**src/rtl/subbytes_share_arbiter.sv**
```systemverilog
// Round-robin or priority arbiter that shares one S-box bank between the cipher round datapath
// (requester 0) and the key-expansion unit (requester 1), and routes each result back to its owner.
module subbytes_share_arbiter #(
    parameter int unsigned NB_BYTE    = 8,
    parameter int unsigned N_BYTES    = 16,
    parameter int unsigned SB_LATENCY = 0,
    parameter int unsigned PRIO_REQ0  = 0
) (
    input  logic                         i_clock,
    input  logic                         i_reset,
    input  logic                         i_req0_valid,
    input  logic [N_BYTES*NB_BYTE-1:0]   i_req0_state,
    output logic                         o_req0_ready,
    input  logic                         i_req1_valid,
    input  logic [N_BYTES*NB_BYTE-1:0]   i_req1_state,
    output logic                         o_req1_ready,
    output logic [N_BYTES*NB_BYTE-1:0]   o_sb_state,
    output logic                         o_sb_valid,
    input  logic [N_BYTES*NB_BYTE-1:0]   i_sb_state,
    input  logic                         i_sb_valid,
    output logic                         o_rsp0_valid,
    output logic                         o_rsp1_valid,
    output logic [N_BYTES*NB_BYTE-1:0]   o_rsp_state,
    output logic                         o_busy,
    output logic                         o_error
);

    localparam int unsigned W = N_BYTES * NB_BYTE;

    if (NB_BYTE != 8) begin : g_bad_cfg
        $error("subbytes_share_arbiter: NB_BYTE must be 8");
    end

    logic                  grant0;
    logic                  grant1;
    logic                  grant_any;
    logic                  contended;
    logic                  rr_q;
    logic                  rr_d;
    logic [W-1:0]          sb_state_q;
    logic [W-1:0]          sb_state_d;
    // Index 0 is the issue stage; index SB_LATENCY lines up with the bank output.
    logic [SB_LATENCY:0]   vld_q;
    logic [SB_LATENCY:0]   vld_d;
    logic [SB_LATENCY:0]   tag_q;
    logic [SB_LATENCY:0]   tag_d;
    logic [SB_LATENCY:0]   vld_shift;
    logic [SB_LATENCY:0]   tag_shift;
    logic                  error_q;
    logic                  error_d;
    logic                  aligned_valid;
    logic                  aligned_tag;
    logic                  mismatch;
    logic                  rsp_ok;

    // Arbitration; no grants at all while reset is asserted.
    always_comb begin
        contended = i_req0_valid && i_req1_valid;
        grant0    = 1'b0;
        grant1    = 1'b0;
        if (i_reset) begin
            if (PRIO_REQ0 != 0) begin
                grant0 = i_req0_valid;
                grant1 = i_req1_valid && !i_req0_valid;
            end else if (contended) begin
                grant0 = !rr_q;
                grant1 = rr_q;
            end else begin
                grant0 = i_req0_valid;
                grant1 = i_req1_valid;
            end
        end
        grant_any = grant0 || grant1;
    end

    // Pointer only advances on a contended grant, toward the loser.
    always_comb begin
        rr_d = rr_q;
        if (!i_reset) begin
            rr_d = 1'b0;
        end else if (contended && (PRIO_REQ0 == 0)) begin
            rr_d = grant0;
        end
    end

    if (SB_LATENCY == 0) begin : g_lat0
        assign vld_shift = grant_any;
        assign tag_shift = grant1;
    end else begin : g_latn
        assign vld_shift = {vld_q[SB_LATENCY-1:0], grant_any};
        assign tag_shift = {tag_q[SB_LATENCY-1:0], grant1};
    end

    always_comb begin
        vld_d      = vld_shift;
        tag_d      = tag_shift;
        sb_state_d = sb_state_q;
        if (grant0) begin
            sb_state_d = i_req0_state;
        end else if (grant1) begin
            sb_state_d = i_req1_state;
        end
        if (!i_reset) begin
            vld_d      = '0;
            tag_d      = '0;
            sb_state_d = '0;
        end
    end

    assign aligned_valid = vld_q[SB_LATENCY];
    assign aligned_tag   = tag_q[SB_LATENCY];
    assign mismatch      = (i_sb_valid != aligned_valid);

    always_comb begin
        error_d = error_q || mismatch;
        if (!i_reset) begin
            error_d = 1'b0;
        end
    end

    always_ff @(posedge i_clock) begin
        rr_q       <= rr_d;
        sb_state_q <= sb_state_d;
        vld_q      <= vld_d;
        tag_q      <= tag_d;
        error_q    <= error_d;
    end

    // Words caught by a reset produce no response, even if already at the bank output.
    assign rsp_ok       = i_reset && aligned_valid && i_sb_valid && !mismatch;
    assign o_rsp0_valid = rsp_ok && !aligned_tag;
    assign o_rsp1_valid = rsp_ok && aligned_tag;
    assign o_rsp_state  = i_sb_state;

    assign o_req0_ready = grant0;
    assign o_req1_ready = grant1;
    assign o_sb_valid   = vld_q[0];
    assign o_sb_state   = sb_state_q;
    assign o_busy       = |vld_q;
    assign o_error      = error_q;

endmodule

```
**config.mk**
```make
export PLATFORM = asap7
export DESIGN_NAME = subbytes_share_arbiter
export DESIGN_NICKNAME = d
export VERILOG_FILES = /design/src/rtl/subbytes_share_arbiter.sv
export SDC_FILE = /design/constraint.sdc
export NUM_CORES = 1
export LEC_CHECK = 0
export BUFFER_PORTS_ARGS = -buffer_cell BUFx2_ASAP7_75t_R
export CORE_AREA = 1 1 21.4 21.6
export CORNER = WC
export DETAILED_ROUTE_END_ITERATION = 8
export DIE_AREA = 0 0 22.4 22.6
export GPL_ROUTABILITY_DRIVEN = 0
export GPL_TIMING_DRIVEN = 0
export SYNTH_ARGS = -nofsm -noshare
export SYNTH_HDL_FRONTEND = slang
export SYNTH_SLANG_ARGS = --single-unit
```
**constraint.sdc**
```tcl
# times in ps, capacitances in fF
create_clock -name i_clock -period 376 [get_ports i_clock]
set_input_delay 18.8 -clock i_clock [delete_from_list [all_inputs] [get_ports i_clock]]
set_output_delay 18.8 -clock i_clock [all_outputs]
set_load 10 [all_outputs]
```
==> impl_summary.txt <==
----------------------------------------------------
[Job]
  Number of max-capacitance violations reported ... 0

[CTS]
  Clock insertion delay at the later pin of the skew report ... 137 ps
  Clock Sinks ... 132
  Clock edge transition at the registers on the reported setup and hold paths ... 25 ps
  H-tree depth ... 4
  Root buf cell ... BUFx4_ASAP7_75t_R
  TritonCTS clock tree ... built
  Inserted Clock Buffers ... 17
  Clock tree buffer depth ... 2

[Die]
  Total I/O pin count ... 652
  Effective utilization at floorplan ... 0.263
  Core Area ... 418 µm²
  Die Span X ... 22.4 µm
  Number of standard-cell rows in the floorplan ... 76
  Die footprint ... 506 µm²
  Height of the chip ... 22.6 µm

[Synth]
  Share of the synthesized area in the top cell type ... 0.351
  Synthesized area per cell ... 0.123 µm²
  Ys Warns ... 1
  Mapped Nets ... 1281
  Post-synth cell types ... 21
  Post-Syn Instances ... 892
  Flip-flop and latch count after synthesis ... 132
  Top cells by area in the synthesized netlist ... DFFHQNx1_ASAP7_75t_R 35%, AO221x1_ASAP7_75t_R 17%, BUFx2_ASAP7_75t_R 14%, OA211x2_ASAP7_75t_R 14%, AND3x1_ASAP7_75t_R 10%
  Library cell with the largest summed area after synthesis ... DFFHQNx1_ASAP7_75t_R
  Area of the mapped netlist ... 110 µm²
  Most used flip-flop cell after synthesis ... DFFHQNx1_ASAP7_75t_R
  Sequential share of the synthesized area ... 0.351
  Fraction of synthesis flops using an asynchronous set or reset pin ... 0

[Global route]
  Maximum number of pins on one net before global-route repair ... 19
  Number of global-route vias before repair ... 12700
  GRT Total Usage ... 0.110
  Global-route wire length before repair ... 6900 µm
  Global-route congestion overflow total ... 0

[Timing]
  Post-layout min period ... 379 ps
  Final Hold Viols ... 0
  Worst hold slack after final layout ... 6.60 ps
  Slew of the pin with the lowest slew margin ... 110 ps
  Ratio of final minimum period to clock period ... 1.01
  Skew final ... 12.6 ps
  Setup repair after global routing missed its margin ... yes
  Setup ws final ... -2.57 ps
  Final setup fails ... 2
  Tightest slew margin relative to the limit ... 0.658
  Upper clock frequency limit ... 2640 MHz
  Number of max-slew violations in the final report ... 0

[Finish]
  Final-stage net count ... 2506
  Layout overhead on the synthesized area ... 90.9%
  Number of antenna repair diodes ... 0
  Post-Layout Cell Count ... 2282
  Register cell area after layout ... 38.5 µm²
  Fill count ... 1988
  Share of cells above drive strength 1 ... 0.753
  Area taken by multi-input logic gates ... 46.4 µm²

[Worst hold path]
  Tightest Hold Check Type ... primary input to register

[Route]
  Post-DRT Antenna Nets ... 0
  Number of iterations in the first detailed-routing pass ... 4
  Via count ... 14900
  Detail Route M4 WL ... 698 µm
  Initial DRC count ... 370
  M3 Routed Length ... 2410 µm
  Routed length per placed instance ... 2.28 µm
  Total Routed Length ... 5210 µm
  Vias per std cell ... 6.54
  Total DRC errors in the routed layout ... 0
  Detailed-routing wirelength on M2 ... 1730 µm

[Worst setup path]
  Worst EP required ... 357 ps
  Cell with the biggest individual delay on the critical path ... DFFHQNx2_ASAP7_75t_R
  Arr. time, crit path ... 360 ps
  CP max stage delay ... 110 ps
  Kind of critical path ... register to output pin
  Most frequent cell on the critical path ... BUFx6f_ASAP7_75t_R
  Crit-path max FO ... 3
  Type of element launching the critical path ... register
  Crit path cell chain ... OAI21x1 -> BUFx6f -> INVx3 -> BUFx6f
  Crit path capture type ... output pin

[Power and ir drop]
  Maximum vdd drop ... 2730 µV
  Leakage power of the design ... 2.74 µW
  Total power draw ... 1310 µW
  Power density over the cells ... 6270 nW/µm²

[Run status]
  Run status ... finished with violations
  Violated checks ... negative setup slack

[Placed design]
  Number of placed instances, taps included ... 1566
  Post-detail-place hpwl ... 3560 µm
  Number of port buffers ... 522

----------------------------------------------------
## final timing paths
kind,end,start,slack [ps],cells past startpoint
setup / recovery,o_req0_ready,rr_q,-3,4
hold / removal,o_sb_state[93],i_req0_state[93],7,5
setup reg to reg,o_sb_state[47],rr_q,5,5
hold reg to reg,o_sb_state[62],o_sb_state[62],105,2
## cell type report
type,instances,share of cell area
plain buffers,226,0.0941
clock buffers,26,0.0266
clock inverters,6,0.00250
inverters,134,0.0282
multi-input cells,398,0.222
flip-flops and latches,132,0.184
well taps,152,0.0212
repair buffers,1208,0.422
## worst max-delay path, delay by kind of cell (launching register included)
kind            cells  cell delay, ps
compound gates      1              34
flops               1             110
buf+inv             3              76
## registers in the layout, indices dropped and copies added, names as in the netlist
| register | flops |
|---|---|
| o_busy | 1 |
| o_error | 1 |
| aligned_tag | 1 |
| o_sb_state | 128 |
| rr_q | 1 |
## timing repair
item	4_1_cts	5_1_grt
pin swaps	1	1
hold buffers	321	359
setup buffers	4	2
endpoints found under the setup margin	113	117
hold endpoints to repair	132	132
gates cloned	0	0
resized for setup	25	33
## where the power goes
part	internal (µW)	switching [µW]
registers	366	8.89
clock network	252	148
logic	222	316
## cells in the mapped netlist (11+ instances only)
master and instances:
OA211x2_ASAP7_75t_R 128, INVx1_ASAP7_75t_R 133, AO221x1_ASAP7_75t_R 128, AND3x1_ASAP7_75t_R 129, DFFHQNx1_ASAP7_75t_R 132, BUFx2_ASAP7_75t_R 211, BUFx12f_ASAP7_75t_R 11
## cells by family after synthesis
group	after synthesis	synth area share
AND/OR/NAND/NOR	135	0.108
flip-flops	132	0.351
XOR/XNOR	1	0.00146
buffers and inverters	362	0.226
AO/OA/AOI/OAI	262	0.313
## layer usage
metal  vias up  track usage  share of wire
M7           -            0        0.00058
M3        1514        0.202           0.46
M1        5556            -              -
M4         425       0.0602           0.13
M5           2       0.0554          0.071
M2        7417        0.225           0.33
M6           2            0              0
## through the flow
| step | worst slack (ps) | util | area [µm²] | setup TNS (ps) |
|---|---|---|---|---|
| after floorplan | 38.0 | - | 110 | 0 |
| after global placement | -10.5 | 0.364 | 152 | -619 |
| after detailed placement | -11.5 | 0.364 | 152 | -805 |
| after CTS | -8.43 | 0.437 | 183 | -356 |
| after global routing | -21.1 | 0.502 | 210 | -50.4 |
| final | -2.57 | 0.502 | 210 | -4.03 |
## cells in the final DEF (no fill, tap or decap), types with 3 or more instances in the layout
cell / instances
INVx1_ASAP7_75t_R: 131
AO221x1_ASAP7_75t_R: 128
OA211x2_ASAP7_75t_R: 128
BUFx10_ASAP7_75t_R: 22
BUFx3_ASAP7_75t_R: 17
DFFHQNx1_ASAP7_75t_R: 131
BUFx4f_ASAP7_75t_R: 5
INVx5_ASAP7_75t_R: 3
BUFx6f_ASAP7_75t_R: 12
BUFx12f_ASAP7_75t_R: 12
INVx3_ASAP7_75t_R: 4
BUFx2_ASAP7_75t_R: 1388
AND3x1_ASAP7_75t_R: 129
Power figures use the tool's default switching activity.
